## src/rtl/mem_access_stage_pkg.sv

```systemverilog
// Shared types for the memory-access stage: FSM states, latched bundle, bubble.
// Latency: n/a (types and constants only).
// Backpressure: n/a.
package mem_stage_pkg;

  localparam int MS_DATA_W = 16;
  localparam int MS_REG_W  = 4;

  typedef enum logic [1:0] {
    IDLE   = 2'd0,
    ACCESS = 2'd1,
    RESP   = 2'd2
  } state_t;

  // Everything MEM/WB needs from the instruction, held while memory is busy.
  typedef struct packed {
    logic                 regWrite;
    logic [1:0]           resultSrc;
    logic [MS_REG_W-1:0]  rd;
    logic [MS_DATA_W-1:0] aluRes;
    logic [MS_DATA_W-1:0] wdata;
    logic                 isLoad;
  } bundle_t;

  // A bubble writes nothing and carries all-zero fields.
  localparam bundle_t BUBBLE = '0;

endpackage

```

## src/rtl/mem_access_stage_if.sv

```systemverilog
// Data-memory request/acknowledge bus between the stage and the memory.
// Latency: n/a (wires only).
// Backpressure: request is held by the master until the slave pulses ack.
interface mem_access_stage_if
  import mem_stage_pkg::*;
#(
  parameter int DATA_W = MS_DATA_W
) ();

  logic              mem_req;
  logic              mem_we;
  logic [DATA_W-1:0] mem_addr;
  logic [DATA_W-1:0] mem_wdata;
  logic [DATA_W-1:0] mem_rdata;
  logic              mem_ack;

  modport master (
    output mem_req, mem_we, mem_addr, mem_wdata,
    input  mem_rdata, mem_ack
  );

  modport slave (
    input  mem_req, mem_we, mem_addr, mem_wdata,
    output mem_rdata, mem_ack
  );

endinterface

```

## src/rtl/mem_access_stage_timeout_counter.sv

```systemverilog
// Counts cycles an access waits for ack; flags the cycle that exhausts the budget.
// Latency: o_done is combinational in the TIMEOUT-th enabled cycle.
// Backpressure: none; clear has priority over enable.
module mem_timeout_counter
  import mem_stage_pkg::*;
#(
  parameter int TIMEOUT = 255,
  parameter int TO_W    = 8
) (
  input  logic clk,
  input  logic reset,
  input  logic i_clear,
  input  logic i_enable,
  output logic o_done
);

  logic [TO_W-1:0] r_count;

  // Count enabled wait cycles; clear between accesses.
  always_ff @(posedge clk or posedge reset) begin
    if (reset) begin
      r_count <= '0;
    end else if (i_clear) begin
      r_count <= '0;
    end else if (i_enable) begin
      r_count <= r_count + TO_W'(1);
    end
  end

  // The current wait cycle is the TIMEOUT-th one when TIMEOUT-1 have already elapsed.
  assign o_done = i_enable && (r_count == TO_W'(TIMEOUT - 1));

endmodule

```

## src/rtl/mem_access_stage.sv

```systemverilog
// Memory-access stage: passes non-memory ops through, drives data memory for loads/stores.
// Latency: 0 cycles pass-through; loads/stores take 3+ cycles (detect, access, response).
// Backpressure: stall holds upstream from the detect cycle until the response cycle.
module mem_access_stage
  import mem_stage_pkg::*;
#(
  parameter int DATA_W  = MS_DATA_W,
  parameter int REG_W   = MS_REG_W,
  parameter int TIMEOUT = 255,
  parameter int TO_W    = 8
) (
  input  logic              clk,
  input  logic              reset,
  input  logic              valid_in,
  input  logic              memRead_in,
  input  logic              memWrite_in,
  input  logic              regWrite_in,
  input  logic [1:0]        resultSrc_in,
  input  logic [REG_W-1:0]  rd_in,
  input  logic [DATA_W-1:0] aluRes_in,
  input  logic [DATA_W-1:0] writeData_in,
  output logic              regWrite_out,
  output logic [1:0]        resultSrc_out,
  output logic [REG_W-1:0]  rd_out,
  output logic [DATA_W-1:0] aluRes_out,
  output logic [DATA_W-1:0] readData_out,
  output logic [DATA_W-1:0] writeDataM,
  output logic              stall,
  mem_access_stage_if.master mem,
  output logic              err_misalign,
  output logic              err_timeout,
  output logic              err_illegal,
  output logic [DATA_W-1:0] fault_addr
);

  state_t            r_state;
  state_t            w_state_nxt;
  bundle_t           r_bundle;
  logic [DATA_W-1:0] r_rdata;
  logic              r_mem_req;
  logic              r_mem_we;
  logic [DATA_W-1:0] r_mem_addr;
  logic [DATA_W-1:0] r_mem_wdata;
  logic              r_err_misalign;
  logic              r_err_timeout;
  logic              r_err_illegal;
  logic [DATA_W-1:0] r_fault_addr;

  logic w_mem_op;
  logic w_illegal;
  logic w_misalign;
  logic w_issue;
  logic w_to_en;
  logic w_to_clr;
  logic w_to_done;
  logic w_stall;

  // Decode the incoming slot; illegal outranks misaligned.
  assign w_mem_op   = valid_in & (memRead_in | memWrite_in);
  assign w_illegal  = w_mem_op & memRead_in & memWrite_in;
  assign w_misalign = w_mem_op & aluRes_in[0] & ~w_illegal;
  assign w_issue    = w_mem_op & ~w_illegal & ~aluRes_in[0];

  // Ack in the same cycle as the last wait cycle wins, so the counter only runs without ack.
  assign w_to_en  = (r_state == ACCESS) & ~mem.mem_ack;
  assign w_to_clr = (r_state != ACCESS);

  mem_timeout_counter #(
    .TIMEOUT (TIMEOUT),
    .TO_W    (TO_W)
  ) u_timeout (
    .clk      (clk),
    .reset    (reset),
    .i_clear  (w_to_clr),
    .i_enable (w_to_en),
    .o_done   (w_to_done)
  );

  // FSM state register.
  always_ff @(posedge clk or posedge reset) begin
    if (reset) begin
      r_state <= IDLE;
    end else begin
      r_state <= w_state_nxt;
    end
  end

  // Next state and MEM/WB-facing outputs.
  always_comb begin
    w_state_nxt   = r_state;
    w_stall       = 1'b0;
    regWrite_out  = BUBBLE.regWrite;
    resultSrc_out = BUBBLE.resultSrc;
    rd_out        = BUBBLE.rd;
    aluRes_out    = BUBBLE.aluRes;
    readData_out  = '0;
    writeDataM    = BUBBLE.wdata;
    case (r_state)
      IDLE: begin
        if (w_mem_op) begin
          // Memory ops emit a bubble here; only aligned legal ones stall and launch.
          w_stall = w_issue;
          if (w_issue) begin
            w_state_nxt = ACCESS;
          end
        end else begin
          regWrite_out  = regWrite_in & valid_in;
          resultSrc_out = resultSrc_in;
          rd_out        = rd_in;
          aluRes_out    = aluRes_in;
          writeDataM    = writeData_in;
        end
      end
      ACCESS: begin
        w_stall = 1'b1;
        if (mem.mem_ack || w_to_done) begin
          w_state_nxt = RESP;
        end
      end
      RESP: begin
        regWrite_out  = r_bundle.regWrite;
        resultSrc_out = r_bundle.resultSrc;
        rd_out        = r_bundle.rd;
        aluRes_out    = r_bundle.aluRes;
        readData_out  = r_rdata;
        writeDataM    = r_bundle.wdata;
        w_state_nxt   = IDLE;
      end
      default: begin
        w_state_nxt = IDLE;
      end
    endcase
  end

  // Reset must release the upstream immediately, even with a memory op still presented.
  assign stall = w_stall & ~reset;

  // Latch the instruction, hold the memory request, and capture the response.
  always_ff @(posedge clk or posedge reset) begin
    if (reset) begin
      r_bundle    <= BUBBLE;
      r_rdata     <= '0;
      r_mem_req   <= 1'b0;
      r_mem_we    <= 1'b0;
      r_mem_addr  <= '0;
      r_mem_wdata <= '0;
    end else begin
      case (r_state)
        IDLE: begin
          if (w_issue) begin
            r_bundle    <= '{regWrite: regWrite_in, resultSrc: resultSrc_in, rd: rd_in,
                             aluRes: aluRes_in, wdata: writeData_in, isLoad: memRead_in};
            r_rdata     <= '0;
            r_mem_req   <= 1'b1;
            r_mem_we    <= memWrite_in;
            r_mem_addr  <= aluRes_in;
            r_mem_wdata <= writeData_in;
          end
        end
        ACCESS: begin
          if (mem.mem_ack) begin
            r_mem_req <= 1'b0;
            r_rdata   <= r_bundle.isLoad ? mem.mem_rdata : '0;
          end else if (w_to_done) begin
            // An abandoned access must not write the register file.
            r_mem_req         <= 1'b0;
            r_rdata           <= '0;
            r_bundle.regWrite <= 1'b0;
          end
        end
        default: begin
        end
      endcase
    end
  end

  // Sticky error flags and the address of the latest fault.
  always_ff @(posedge clk or posedge reset) begin
    if (reset) begin
      r_err_misalign <= 1'b0;
      r_err_timeout  <= 1'b0;
      r_err_illegal  <= 1'b0;
      r_fault_addr   <= '0;
    end else if (r_state == IDLE && w_illegal) begin
      r_err_illegal <= 1'b1;
      r_fault_addr  <= aluRes_in;
    end else if (r_state == IDLE && w_misalign) begin
      r_err_misalign <= 1'b1;
      r_fault_addr   <= aluRes_in;
    end else if (r_state == ACCESS && w_to_done) begin
      r_err_timeout <= 1'b1;
      r_fault_addr  <= r_mem_addr;
    end
  end

  assign mem.mem_req   = r_mem_req;
  assign mem.mem_we    = r_mem_we;
  assign mem.mem_addr  = r_mem_addr;
  assign mem.mem_wdata = r_mem_wdata;
  assign err_misalign  = r_err_misalign;
  assign err_timeout   = r_err_timeout;
  assign err_illegal   = r_err_illegal;
  assign fault_addr    = r_fault_addr;

endmodule

```

## src/flat_wrapper.sv

```systemverilog
// flat-port wrapper written by rule: the top's interface ports become plain ports
module mem_access_stage_flat import mem_stage_pkg::*;
#(
  parameter int DATA_W  = MS_DATA_W,
  parameter int REG_W   = MS_REG_W,
  parameter int TIMEOUT = 255,
  parameter int TO_W    = 8
)
  (clk, reset, valid_in, memRead_in, memWrite_in, regWrite_in, resultSrc_in, rd_in, aluRes_in, writeData_in, regWrite_out, resultSrc_out, rd_out, aluRes_out, readData_out, writeDataM, stall, err_misalign, err_timeout, err_illegal, fault_addr, mem_mem_req, mem_mem_we, mem_mem_addr, mem_mem_wdata, mem_mem_rdata, mem_mem_ack);
  mem_access_stage_if #(.DATA_W(DATA_W)) mem_i ();
  input  logic clk;
  input  logic reset;
  input  logic valid_in;
  input  logic memRead_in;
  input  logic memWrite_in;
  input  logic regWrite_in;
  input  logic [1:0] resultSrc_in;
  input  logic [REG_W-1:0] rd_in;
  input  logic [DATA_W-1:0] aluRes_in;
  input  logic [DATA_W-1:0] writeData_in;
  output logic regWrite_out;
  output logic [1:0] resultSrc_out;
  output logic [REG_W-1:0] rd_out;
  output logic [DATA_W-1:0] aluRes_out;
  output logic [DATA_W-1:0] readData_out;
  output logic [DATA_W-1:0] writeDataM;
  output logic stall;
  output logic err_misalign;
  output logic err_timeout;
  output logic err_illegal;
  output logic [DATA_W-1:0] fault_addr;
  output wire logic [$bits(mem_i.mem_req)-1:0] mem_mem_req;
  output wire logic [$bits(mem_i.mem_we)-1:0] mem_mem_we;
  output wire logic [$bits(mem_i.mem_addr)-1:0] mem_mem_addr;
  output wire logic [$bits(mem_i.mem_wdata)-1:0] mem_mem_wdata;
  input wire logic [$bits(mem_i.mem_rdata)-1:0] mem_mem_rdata;
  input wire logic [$bits(mem_i.mem_ack)-1:0] mem_mem_ack;
  assign mem_mem_req = mem_i.mem_req;
  assign mem_mem_we = mem_i.mem_we;
  assign mem_mem_addr = mem_i.mem_addr;
  assign mem_mem_wdata = mem_i.mem_wdata;
  assign mem_i.mem_rdata = mem_mem_rdata;
  assign mem_i.mem_ack = mem_mem_ack;
  mem_access_stage #(.DATA_W(DATA_W), .REG_W(REG_W), .TIMEOUT(TIMEOUT), .TO_W(TO_W)) u_core (.clk(clk), .reset(reset), .valid_in(valid_in), .memRead_in(memRead_in), .memWrite_in(memWrite_in), .regWrite_in(regWrite_in), .resultSrc_in(resultSrc_in), .rd_in(rd_in), .aluRes_in(aluRes_in), .writeData_in(writeData_in), .regWrite_out(regWrite_out), .resultSrc_out(resultSrc_out), .rd_out(rd_out), .aluRes_out(aluRes_out), .readData_out(readData_out), .writeDataM(writeDataM), .stall(stall), .mem(mem_i), .err_misalign(err_misalign), .err_timeout(err_timeout), .err_illegal(err_illegal), .fault_addr(fault_addr));
endmodule
```

## config.mk

```make
export PLATFORM = asap7
export DESIGN_NAME = mem_access_stage_flat
export DESIGN_NICKNAME = d
export VERILOG_FILES = /design/src/rtl/mem_access_stage_pkg.sv /design/src/rtl/mem_access_stage_if.sv /design/src/rtl/mem_access_stage_timeout_counter.sv /design/src/rtl/mem_access_stage.sv /design/src/flat_wrapper.sv
export SDC_FILE = /design/constraint.sdc
export NUM_CORES = 1
export LEC_CHECK = 0
export BUFFER_PORTS_ARGS = -buffer_cell BUFx2_ASAP7_75t_R
export CAP_MARGIN = 20
export CORE_UTILIZATION = 35
export CORNER = TC
export CTS_CLUSTER_SIZE = 28
export DETAILED_ROUTE_END_ITERATION = 8
export GPL_ROUTABILITY_DRIVEN = 0
export PLACE_DENSITY = 0.56
export SLEW_MARGIN = 10
export SYNTH_ARGS = -nofsm -noshare
export SYNTH_HDL_FRONTEND = slang
export SYNTH_SLANG_ARGS = --single-unit
```

## constraint.sdc

```tcl
# times in ps, capacitances in fF
create_clock -name clk -period 300 [get_ports clk]
set_input_delay 60 -clock clk [delete_from_list [all_inputs] [get_ports clk]]
set_output_delay 60 -clock clk [all_outputs]
set_load 5 [all_outputs]
```

==> Yosys cells after proc, flatten, opt, wreduce, memory -nomap -nowiden <==
Index checks and enable logic that the tools add are counted.
{ "word_totals": {"ff_bits": 87, "word_cells": 92} }
{ "classes": {"n_eq_ne": 10, "add_sub_neg": 1, "n_bitwise": 17, "reduce_logical": 15, "mux": 34} }
{ "op_table": {"columns": ["operator", "count"], "rows": [
  ["two-way mux 16 bit", 10],
  ["case mux 16 bit (2 select lines)", 3],
  ["two-way mux 40 bit", 1],
  ["two-way mux 8 bit", 2],
  ["bitwise AND 1 bit", 10],
  ["AND reduction 3 bit", 3],
  ["adder 8 x 1 -> 8 bit, second input constant", 1],
  ["equality test 8 bit, second input constant", 1],
  ["two-way mux 2 bit", 4],
  ["inequality test 2 x 1 -> 1 bit, second input constant", 4],
  ["case mux 1 bit (2 select lines)", 4],
  ["case mux 2 bit (2 select lines)", 2],
  ["case mux 4 bit (2 select lines)", 1],
  ["two-way mux 1 bit", 6],
  ["inverter 1 bit", 6],
  ["logical AND 1 bit", 4],
  ["two-way mux 4 bit", 1],
  ["inequality test 2 bit, second input constant", 2],
  ["AND reduction 2 bit", 2],
  ["AND reduction 4 bit", 1],
  ["nonzero test 2 bit", 2],
  ["inequality test 3 x 2 -> 1 bit, second input constant", 1],
  ["nonzero test 3 bit", 1],
  ["equality test 2 x 1 -> 1 bit, second input constant", 1],
  ["4 further kinds", 4]
]} }

==> Logic depth before layout (Yosys ltp) <==
Gate-level depths: netlist of run 1.
{ "depth": {"depth_word": 10, "ltp_mapped": 7, "mapped_depth_nobuf": 4} }

==> By module <==
From an unflattened synthesis of run 1, not the netlist that was laid out.
{ "unflattened": {"hier_cells": 504, "area_unflattened_um2": 70.319} }
{ "by_module_without_submodules": {"columns": ["module", "area_each_um2", "cells_per_inst", "n_inst", "seq_area_each_um2"], "rows": [
  ["mem_access_stage", 64.239, 464, 1, 29.947],
  ["mem_timeout_counter", 6.080, 40, 1, 3.033]
]} }

==> Worst setup path after synthesis of run 1 <==
Ideal clock, no wire load.
{ "synth_path": {"kind": "register to output", "startpoint": "register u_core.r_state[0]", "endpoint": "output writeDataM[10]", "setup_slack_ps": 13.2, "path_stages_with_launch": 7, "t_arrival_ps": 226.8, "t_required_ps": 240.0, "path_buffers": 3, "cell_sequence": "DFFASRHQNx1 -> BUFx2 -> NAND2x1 -> NOR2x1 -> BUFx2 -> BUFx2 -> AO32x1"} }
{ "synth_via": {"elab_chain_len": 2, "word_cells_on_any_way": 3, "classes_between": "eq/ne: 1; mux: 1; reduce/logical: 1"} }
{ "synth_rtl": {"columns": ["item", "line", "rtl"], "rows": [
  ["start: declaration", "mem_access_stage.sv:36", "state_t r_state;"],
  ["start signal: assignment", "mem_access_stage.sv:84", "r_state <= w_state_nxt;"],
  ["equality test 2 bit / zero test 2 bit (equally long branches)", "mem_access_stage.sv:98", "case (r_state)"],
  ["case mux 16 bit (2 select lines) *", "mem_access_stage.sv:98", null],
  ["end: declaration", "flat_wrapper.sv:26", "output logic [DATA_W-1:0] writeDataM;"]
]} }
Mark *: on every way between the ends. The rest lies on a longest branch, timed or not.

==> Worst setup path after layout of run 1 <==
{ "layout_path": {"startpoint": "register u_core.r_state[1]", "endpoint": "output aluRes_out[6]"} }
{ "layout_via": {"elab_chain_len": 2, "word_cells_on_any_way": 3, "classes_between": "eq/ne: 1; mux: 1; reduce/logical: 1"} }
{ "layout_rtl": {"columns": ["item", "line", "rtl"], "rows": [
  ["equality test 2 bit / zero test 2 bit (equally long branches)", "mem_access_stage.sv:98", null],
  ["case mux 16 bit (2 select lines) *", "mem_access_stage.sv:98", null],
  ["end: declaration", "flat_wrapper.sv:24", "output logic [DATA_W-1:0] aluRes_out;"]
]} }
Marked as above.

==> results.json, run 1 <==
{
  "routed_via_density": 6.74,
  "min_path_type": "in2reg",
  "skew_ps": 4.06,
  "avgSynthCellArea_um2": 0.137,
  "grt_pass1_wl_um": 2760,
  "pre_cts_slack_ps": 15.3,
  "fillers": 1092,
  "htreeDepth": 3,
  "start_util_pct": 35.3,
  "max_slew_margin_pct": 60.9,
  "routedWlPerCell_um": 2.15,
  "dp_hpwl_um": 1270,
  "crit_path_end_kind": "primary output",
  "wirelength_m2_um": 729,
  "route.detailed.drc": 0,
  "vias": 5773,
  "numCtsBuffers": 9,
  "startpoint_type": "register",
  "die_y_um": 16.1,
  "fp-row-count": 52,
  "powerDensity_nw_per_um2": 13000,
  "dr.pass1.iters": 4,
  "wl_m3_um": 849,
  "rsz0062_at_grt": "true",
  "hold_viol": 0,
  "finalPower_mw": 1.19,
  "io_buffers": 169,
  "synth_most_common_cell": "INVx1",
  "fin_crit_sh_pct": 112,
  "violations": "setup timing",
  "grt_start_max_net_pins": 62,
  "ys_ff_latch": 87,
  "ys.flop_type": "DFFASRHQNx1",
  "clkTransAtPathRegs_ps": 26,
  "diodes": 0,
  "cts.sinks": 87,
  "max_freq_ghz": 2.99,
  "crit_required_ps": 240,
  "hold_ws_ps": 7.65,
  "power.leakage_nw": 69.7,
  "yosysUniqueCellTypes": 32,
  "setup_viol": 56,
  "cp_max_fo": 18,
  "nets": 808,
  "multi_input_area_um2": 27.1,
  "die_area_um2": 260,
  "outcome": "finished with violations",
  "cts-hold-fix-buffers": 0,
  "synthArstFlopShare_pct": 100,
  "synth_top_area_cell": "DFFASRHQNx1",
  "drtAntennaViolNets": 0,
  "ios": 170,
  "final_max_slew_viol_count": 0,
  "wl_m4_um": 188,
  "clk_latency_ps": 65,
  "grt.overflow.total": 0,
  "crit_type": "reg2out",
  "syn_area_um2": 69.9,
  "setup_slack_ps": -34.8,
  "worst-endpoint-arrival_ps": 275,
  "grt_pass1_vias": 5348,
  "min_period_ps": 335,
  "synth_top_area_share_pct": 47.2,
  "cts_tree": "done",
  "yosysSeqAreaShare_pct": 47.2,
  "drive_gt1_share_pct": 43.9,
  "ctsLongestPathBuffers": 2,
  "drv_cap": 0,
  "die_x_um": 16.1,
  "final-seq-area_um2": 33.0,
  "core_area_um2": 198,
  "syn_inst": 512,
  "syn2layout_area_growth_pct": 30.3,
  "ir_worst_vdd_v": 0.00309,
  "grt_use_total_pct": 8.23,
  "ys_warn_count": 1,
  "worstMarginPinSlew_ps": 125,
  "wirelength_um": 1840,
  "synthTopCellsByArea": "DFFASRHQNx1 47%, AO32x1 9.0%, OA21x2 8.0%, BUFx2 6.9%, INVx1 6.3%",
  "root_buffer": "BUFx4",
  "ys_top_cells_by_count": "100 x INVx1, 87 x DFFASRHQNx1, 66 x BUFx2",
  "drtIter0Drc": 127
}
[routing by layer]
metal | track usage [%] | vias up | share of wire [%]
M1 | - | 2096 | -
M2 | 19.2 | 3176 | 40
M3 | 15.7 | 419 | 46
M4 | 2.54 | 82 | 10
M5 | 3.05 | 0 | 4.0
M6 | 0 | 0 | 0
M7 | 0 | - | 0
[registers in the layout, indices dropped and copies added, names as in the netlist]
signal                    count
u_core.err_illegal            1
u_core.err_misalign           1
u_core.err_timeout            1
u_core.fault_addr            16
u_core.mem.mem_req            1
u_core.mem.mem_we             1
u_core.r_bundle              40
u_core.r_rdata               16
u_core.r_state                2
u_core.u_timeout.r_count      8
[critical path: stages, from the launching register on]
cell and delay (ps):
DFFASRHQNx1 67, NAND2x1 28, NOR2x2 24, BUFx6f 29, AO32x1 34, BUFx3 24
[through the flow]
stage / instances / TNS, ps / utilization [%] / instance area [um2]
after CTS: 850 / -1602 / 45.5 / 90.0
after detailed placement: 829 / 0 / 43.8 / 86.6
after global routing: 856 / -2260 / 46.0 / 91.1
after floorplan: 598 / 0 / - / 73.7
after global placement: 829 / 0 / 43.8 / 86.6
final: 856 / -1585 / 46.0 / 91.1
[path summary, 6_finish.rpt]
path	from	endpoint	slack, ps	cells after the start
worst max-delay path	u_core.r_state[1]$_DFFE_PP0P_	aluRes_out[6]	-35	5
worst min-delay path	memWrite_in	u_core.r_bundle[0]$_DFFE_PP0P_	8	2
worst max register to register	u_core.r_state[0]$_DFFE_PP0P_	u_core.r_rdata[7]$_DFFE_PP0P_	16	7
worst min register to register	u_core.r_rdata[4]$_DFFE_PP0P_	u_core.r_rdata[4]$_DFFE_PP0P_	67	2
max in group asynchronous	reset	u_core.r_state[0]$_DFFE_PP0P_	185	3
min in group asynchronous	reset	u_core.u_timeout.r_count[2]$_DFFE_PP0P_	11	2
[power breakdown]
group / leakage, nW / switching (mW) / internal, mW
registers: 15.0 / 0.0416 / 0.392
logic: 52.7 / 0.319 / 0.227
clock network: 2.07 / 0.120 / 0.0888
[cell type report]
type / instances / area share, %
Sequential cell: 87 / 36.2
Tie cell: 87 / 4.18
Tap cell: 104 / 3.33
Clock buffer: 12 / 1.50
Clock inverter: 4 / 0.368
Multi-Input combinational cell: 254 / 29.8
Inverter: 100 / 4.93
Timing Repair inverter: 1 / 0.128
Timing Repair Buffer: 207 / 19.6
[cell families after synthesis]
group,count (synthesis),share of synthesized area (%)
compound gates,153,25.5
flops,87,47.2
simple gates,97,12.4
fa+ha+maj,1,0.188
xor+xnor,3,0.688
other cells,1,0.0626
buf+inv,170,14.1
[cells in the final DEF (no fill, tap or decap), types with 2 or more instances in the layout]
| cell | count |
|---|---|
| BUFx10 | 2 |
| BUFx4f | 2 |
| OAI22x1 | 15 |
| BUFx3 | 69 |
| AND3x1 | 27 |
| BUFx8 | 2 |
| BUFx4 | 9 |
| OA211x2 | 2 |
| INVx1 | 97 |
| AO22x1 | 6 |
| AO21x1 | 6 |
| NOR2x1 | 4 |
| AO22x2 | 10 |
| NAND2x1 | 24 |
| OR3x1 | 5 |
| XOR2x2 | 2 |
| INVx6 | 2 |
| TIEHIx1 | 87 |
| AO32x1 | 54 |
| OR4x1 | 3 |
| DFFASRHQNx1 | 87 |
| BUFx2 | 123 |
| AND2x2 | 4 |
| OA21x2 | 55 |
| INVx3 | 3 |
| OR2x2 | 26 |
| BUFx12f | 3 |
| BUFx6f | 8 |
[timing repair]
action | CTS | global route
gates cloned | 3 | 3
setup buffers | 2 | 3
resized for setup | 58 | 16
endpoints found under the hold margin | 0 | 0
setup endpoints to repair | 56 | 56
pin swaps | 2 | 2
Power figures use the tool's default switching activity.
==> run 2, diff against run 1 <==
--- a/config.mk
+++ b/config.mk
@@ -12,7 +12,9 @@
 export CTS_CLUSTER_SIZE = 28
 export DETAILED_ROUTE_END_ITERATION = 8
 export GPL_ROUTABILITY_DRIVEN = 0
+export HOLD_SLACK_MARGIN = 10.0
 export PLACE_DENSITY = 0.56
+export SKIP_LAST_GASP = 1
 export SLEW_MARGIN = 10
 export SYNTH_ARGS = -nofsm -noshare
 export SYNTH_HDL_FRONTEND = slang
==> constraint.sdc (replaced) <==
# times in ps, capacitances in fF
create_clock -name clk -period 300 [get_ports clk]
set_input_delay 60 -clock clk [delete_from_list [all_inputs] [get_ports clk]]
set_output_delay 60 -clock clk [all_outputs]
set_load 10 [all_outputs]
==> run 2 against run 1 <==
  * The flow still finishes with violations (setup timing)
  * Setup slack worse by 4.6 ps
  * Sequential share of layout area is 1.7 points lower
  * Wire length increased by 1.1%
  * Clock skew fell by 0.079 ps
  * Highest routed layer unchanged
  * Critical path depth is the same
  * Power up 15%
  * Cell count rose by 3.7%
  * Largest power group unchanged
  * First-iteration DRC count fell by 1.6%
  * Global-route usage up 0.26 points
  * Die area stayed put
==> results.json, run 2 (synthesized netlist as in run 1, its figures left out) <==
{
  "outcome": "finished with violations",
  "violations": "setup timing",
  "power.leakage_nw": 76.6,
  "grt_pass1_wl_um": 2840,
  "skew_ps": 3.98,
  "routedWlPerCell_um": 2.10,
  "fp-row-count": 52,
  "pre_cts_slack_ps": 5.03,
  "nets": 840,
  "crit_required_ps": 240,
  "crit_type": "reg2out",
  "grt_pass1_vias": 5446,
  "root_buffer": "BUFx4",
  "worst-endpoint-arrival_ps": 279,
  "final_common_cell": "BUFx2",
  "final-seq-area_um2": 33.0,
  "rsz0062_at_grt": "true",
  "multi_input_area_um2": 27.2,
  "setup_viol": 56,
  "io_buffers": 169,
  "syn2layout_area_growth_pct": 36.9,
  "routed_via_density": 6.61,
  "crit_path_end_kind": "primary output",
  "cp_max_fo": 18,
  "diodes": 0,
  "cp_slowest_cell": "DFFASRHQNx1",
  "setup_slack_ps": -39.4,
  "min_path_type": "in2async",
  "numCtsBuffers": 9,
  "wirelength_um": 1860,
  "ios": 170,
  "max_slew_margin_pct": 62.5,
  "clk_latency_ps": 66,
  "path_buf_inv": 2,
  "final_max_slew_viol_count": 0,
  "cp_top_family": "flip-flops",
  "slowest_delay_ps": 68,
  "dp_hpwl_um": 1280,
  "ir_worst_vdd_v": 0.00342,
  "ctsLongestPathBuffers": 2,
  "cts_tree": "done",
  "fin_crit_sh_pct": 113,
  "die_x_um": 16.1,
  "dr.pass1.iters": 3,
  "hold_viol": 0,
  "start_util_pct": 35.3,
  "vias": 5868,
  "htreeDepth": 3,
  "fin_area_um2": 95.7,
  "cts.sinks": 87,
  "startpoint_type": "register",
  "dpl_cell_area_um2": 87.0,
  "die_area_um2": 260,
  "crit_chain": "NAND2x1 > NOR2x2 > BUFx6f > AO32x1 > BUFx4f",
  "largest_register_ffs": 40,
  "grt.overflow.total": 0,
  "grt_start_max_net_pins": 62,
  "powerDensity_nw_per_um2": 14300,
  "core_area_um2": 198,
  "max_freq_ghz": 2.95,
  "drtIter0Drc": 125,
  "clkTransAtPathRegs_ps": 28,
  "route.detailed.drc": 0,
  "drtAntennaViolNets": 0,
  "grt_use_total_pct": 8.49,
  "min_period_ps": 339,
  "final_cell_mix": "152 x BUFx2, 98 x INVx1, 87 x DFFASRHQNx1, 87 x TIEHIx1, 55 x OA21x2",
  "die_y_um": 16.1,
  "drive_gt1_share_pct": 46.2,
  "final_core_util_pct": 48.3,
  "largest_register": "u_core.r_bundle",
  "drv_cap": 0,
  "fillers": 1025,
  "worstMarginPinSlew_ps": 120
}
-- run 2: metal layers --
layer	up-vias	global-route usage (%)	part of all wire, %	routed length (um)
M4	87	2.51	8.8	164
M7	-	0	0	0
M2	3252	19.5	40	741
M6	0	0	0	0
M3	369	16.5	47	874
M1	2160	-	-	-
M5	0	3.12	4.5	83
-- run 2: worst paths after layout --
| check | startpoint | to | slack, ps | cells past startpoint |
|---|---|---|---|---|
| worst min register to register | u_core.r_rdata[6]$_DFFE_PP0P_ | u_core.r_rdata[6]$_DFFE_PP0P_ | 67 | 2 |
| min in group clk | aluRes_in[15] | u_core.fault_addr[15]$_DFFE_PP0P_ | 16 | 3 |
| worst max-delay path | u_core.r_state[1]$_DFFE_PP0P_ | aluRes_out[8] | -39 | 5 |
| worst max register to register | u_core.r_state[0]$_DFFE_PP0P_ | u_core.r_bundle[39]$_DFFE_PP0P_ | 15 | 7 |
| worst min-delay path | reset | u_core.r_rdata[13]$_DFFE_PP0P_ | 14 | 3 |
| max in group asynchronous | reset | u_core.r_bundle[23]$_DFFE_PP0P_ | 236 | 3 |
-- run 2: per-stage QoR --
step | cells | hold WS [ps] | power [mW] | TNS (ps)
6_report | 888 | 14.1 | 1.37 | -1810
5_1_grt | 888 | 10.7 | 1.41 | -2546
4_1_cts | 880 | 10.3 | 1.36 | -1906
3_5_place_dp | 830 | 68.0 | 1.12 | 0
3_3_place_gp | 830 | 67.0 | 1.12 | 0
2_1_floorplan | 598 | 56.2 | 1.02 | -34.5
-- run 2: cell type report --
type,instances,share of cell area (%)
clock buffers,10,1.17
clock inverters,6,0.549
inverters,100,4.66
multi-input cells,254,28.5
flip-flops and latches,87,34.5
well taps,104,3.17
tie cells,87,3.98
repair buffers,240,23.5
-- run 2: report_power, final --
| part | switching (mW) | internal, mW |
|---|---|---|
| registers | 0.0405 | 0.392 |
| logic | 0.479 | 0.249 |
| clock network | 0.126 | 0.0780 |
-- run 2: worst reg2reg max path, delay by kind of cell, from the launching register on --
kind | cells | stage delay, ps
buf+inv | 3 | 78
simple gates | 2 | 69
compound gates | 2 | 68
flops | 1 | 66
-- run 2: repair_timing --
item / CTS / global route
cloned: 4 / 1
endpoints found under the hold margin: 26 / 5
endpoints found under the setup margin: 56 / 56
gates resized for setup: 128 / 9
pin swaps: 3 / 1
setup buffers: 4 / 2
hold buffers: 26 / 5
==> run 3, diff against run 2 <==
--- a/config.mk
+++ b/config.mk
@@ -18,4 +18,6 @@
 export SLEW_MARGIN = 10
 export SYNTH_ARGS = -nofsm -noshare
 export SYNTH_HDL_FRONTEND = slang
+export SYNTH_HIERARCHICAL = 1
+export SYNTH_MINIMUM_KEEP_SIZE = 0
 export SYNTH_SLANG_ARGS = --single-unit
==> run 3 against run 2 <==
  * The flow still finishes with violations (setup timing)
  * Register-to-register slack got worse by 44 ps
  * Sequential power decreased by 2%
  * Synthesized area increased by 0.58%
  * Count of clock-buffer cells in the layout increased by 1
  * Non-clock buffer count increased by 6
  * Design area increased by 2.5%
  * Via count increased by 11%
  * Global-route usage increased by 0.41 points
  * Critical path depth decreased by 1
  * Critical endpoint is now regWrite_out
==> results.json, run 3 <==
{
  "clkTransAtPathRegs_ps": 25,
  "yosysSeqAreaShare_pct": 46.9,
  "worstMarginPinSlew_ps": 123,
  "drtAntennaViolNets": 0,
  "clk_latency_ps": 66,
  "synth_most_common_cell": "INVx1",
  "routed_via_density": 7.42,
  "start_util_pct": 35.4,
  "ys_top_cells_by_count": "89 x INVx1, 87 x DFFASRHQNx1, 72 x BUFx2",
  "synth_top_area_cell": "DFFASRHQNx1",
  "numCtsBuffers": 9,
  "min_period_ps": 344,
  "drive_gt1_share_pct": 44.7,
  "ys_warn_count": 34,
  "final_max_slew_viol_count": 0,
  "r2r_cells": 11,
  "route.detailed.drc": 0,
  "max_slew_margin_pct": 61.6,
  "final_core_util_pct": 49.4,
  "crit_type": "reg2out",
  "yosysUniqueCellTypes": 35,
  "fp-row-count": 52,
  "power.leakage_nw": 81.7,
  "setup_viol": 97,
  "fillers": 1038,
  "syn2layout_area_growth_pct": 39.4,
  "final_cell_mix": "129 x BUFx2, 87 x DFFASRHQNx1, 87 x TIEHIx1",
  "grt_pass1_vias": 5643,
  "nets": 828,
  "drtIter0Drc": 229,
  "cts.sinks": 87,
  "synthArstFlopShare_pct": 100,
  "diodes": 0,
  "max_freq_ghz": 2.91,
  "grt_start_max_net_pins": 44,
  "final_common_cell": "BUFx2",
  "startpoint_type": "register",
  "dp_hpwl_um": 1380,
  "min_path_type": "in2async",
  "fin_crit_sh_pct": 115,
  "io_buffers": 169,
  "die_x_um": 16.2,
  "synthTopCellsByArea": "DFFASRHQNx1 47%, AO32x1 9.1%, BUFx2 7.5%, OR5x1 6.6%, OA21x2 5.7%",
  "die_y_um": 16.2,
  "violations": "setup timing",
  "root_buffer": "BUFx4",
  "synth_top_area_share_pct": 46.9,
  "dpl_cell_area_um2": 87.5,
  "grt_pass1_wl_um": 3000,
  "setup_tns_ps": -2658,
  "cts_tree": "done",
  "reg2reg_to": "u_core/r_rdata[3]$_DFFE_PP0P_",
  "ctsLongestPathBuffers": 2,
  "die_area_um2": 262,
  "rrSetupSlack_ps": -28,
  "worst-endpoint-arrival_ps": 284,
  "wirelength_um": 2090,
  "grt.overflow.total": 0,
  "ys_ff_latch": 87,
  "ios": 170,
  "vias": 6487,
  "core_area_um2": 199,
  "routedWlPerCell_um": 2.39,
  "skew_ps": 4.87,
  "drv_cap": 0,
  "reg2reg_from": "u_core/r_state[1]$_DFFE_PP0P_",
  "ys.flop_type": "DFFASRHQNx1",
  "ir_worst_vdd_v": 0.00363,
  "dr.pass1.iters": 4,
  "powerDensity_nw_per_um2": 14000,
  "syn_inst": 504,
  "cp_max_fo": 5,
  "htreeDepth": 3,
  "rsz0062_at_grt": "true",
  "syn_area_um2": 70.3,
  "crit_path_end_kind": "primary output",
  "outcome": "finished with violations",
  "grt_use_total_pct": 8.90,
  "crit_required_ps": 240,
  "avgSynthCellArea_um2": 0.140,
  "fin_area_um2": 98.1,
  "hold_viol": 0,
  "setup_slack_ps": -43.6
}
==> run 3: cell types whose count changed after synthesis, moves of 5 or more <==
cell	previous run	this run
OAI22x1	15	0
OR2x2	26	2
OA21x2	55	39
OR5x1	1	40
AO22x2	10	0
AND3x1	27	22
AO221x1	1	16
NAND2x1	24	7
AO22x1	6	0
INVx1	100	89
AND4x1	1	17
BUFx2	66	72
BUFx3	1	8
==> run 3: stage by stage <==
step                std cells  power [mW]  setup WS (ps)  hold slack (ps)
detailed placement        814        1.13          0.605             56.1
finish                    874        1.37          -43.6             12.0
global placement          813        1.12          0.563             55.6
floorplan                 589        1.03          -36.0             53.5
global route              874        1.41          -51.2             11.0
CTS                       847        1.35          -44.0             10.3
==> run 3: timing repair <==
action                     CTS  global route
hold endpoints to repair    10             6
gates resized for setup    138            42
gates cloned                 3             6
pin swaps                    4            24
setup endpoints to repair   83           123
hold buffers                10             6
setup buffers                7            17
==> run 3: metal layers <==
layer,global-route usage [%],routed length [um],vias to the layer above
M1,-,-,2261
M2,20.7,812,3587
M3,17.3,981,538
M4,2.47,204,101
M5,3.27,89,0
M6,0,0,0
M7,0,0,-
==> run 3: cells by family after synthesis <==
group	after synthesis	synth area share (%)
other cells	2	0.124
simple gates	113	16.5
xor+xnor	5	1.18
fa+ha+maj	1	0.187
flops	87	46.9
compound gates	123	20.4
buf+inv	173	14.7
==> run 3: critical path: stages (launching register included) <==
cell,delay (ps)
DFFASRHQNx1,65
OA211x2,55
BUFx3,28
AO33x2,44
BUFx6f,25
==> run 3: how the worst max path moves through the flow <==
| stage | from | endpoint |
|---|---|---|
| 2_1_floorplan | u_core/r_state[0]$_DFFE_PP0P_ | u_core/fault_addr[10]$_DFFE_PP0P_ |
| 3_3_place_gp | memRead_in | aluRes_out[0] |
| 3_5_place_dp | memRead_in | aluRes_out[0] |
| 4_1_cts | u_core/r_state[0]$_DFFE_PP0P_ | regWrite_out |
| 5_1_grt | u_core/r_state[0]$_DFFE_PP0P_ | aluRes_out[0] |
| 6_report | u_core/r_state[1]$_DFFE_PP0P_ | regWrite_out |
==> run 3: layout make-up <==
class                      instances  area, um2  area share, %
clock buffer                      11       1.30           1.32
clock inverter                     3      0.219          0.223
inverter                          90       4.18           4.27
multi-input combinational        246       28.1           28.6
sequential                        87       33.0           33.6
tap                              104       3.03           3.09
tie                               87       3.81           3.88
timing repair buffer             246       24.5           24.9
==> run 3: power breakdown <==
group	internal, mW	leakage, nW	switching, mW	total [mW]
Sequential	0.402	15.0	0.0229	0.424
Clock	0.0833	1.85	0.114	0.198
Combinational	0.241	64.9	0.511	0.752
Total	0.726	81.7	0.648	1.37
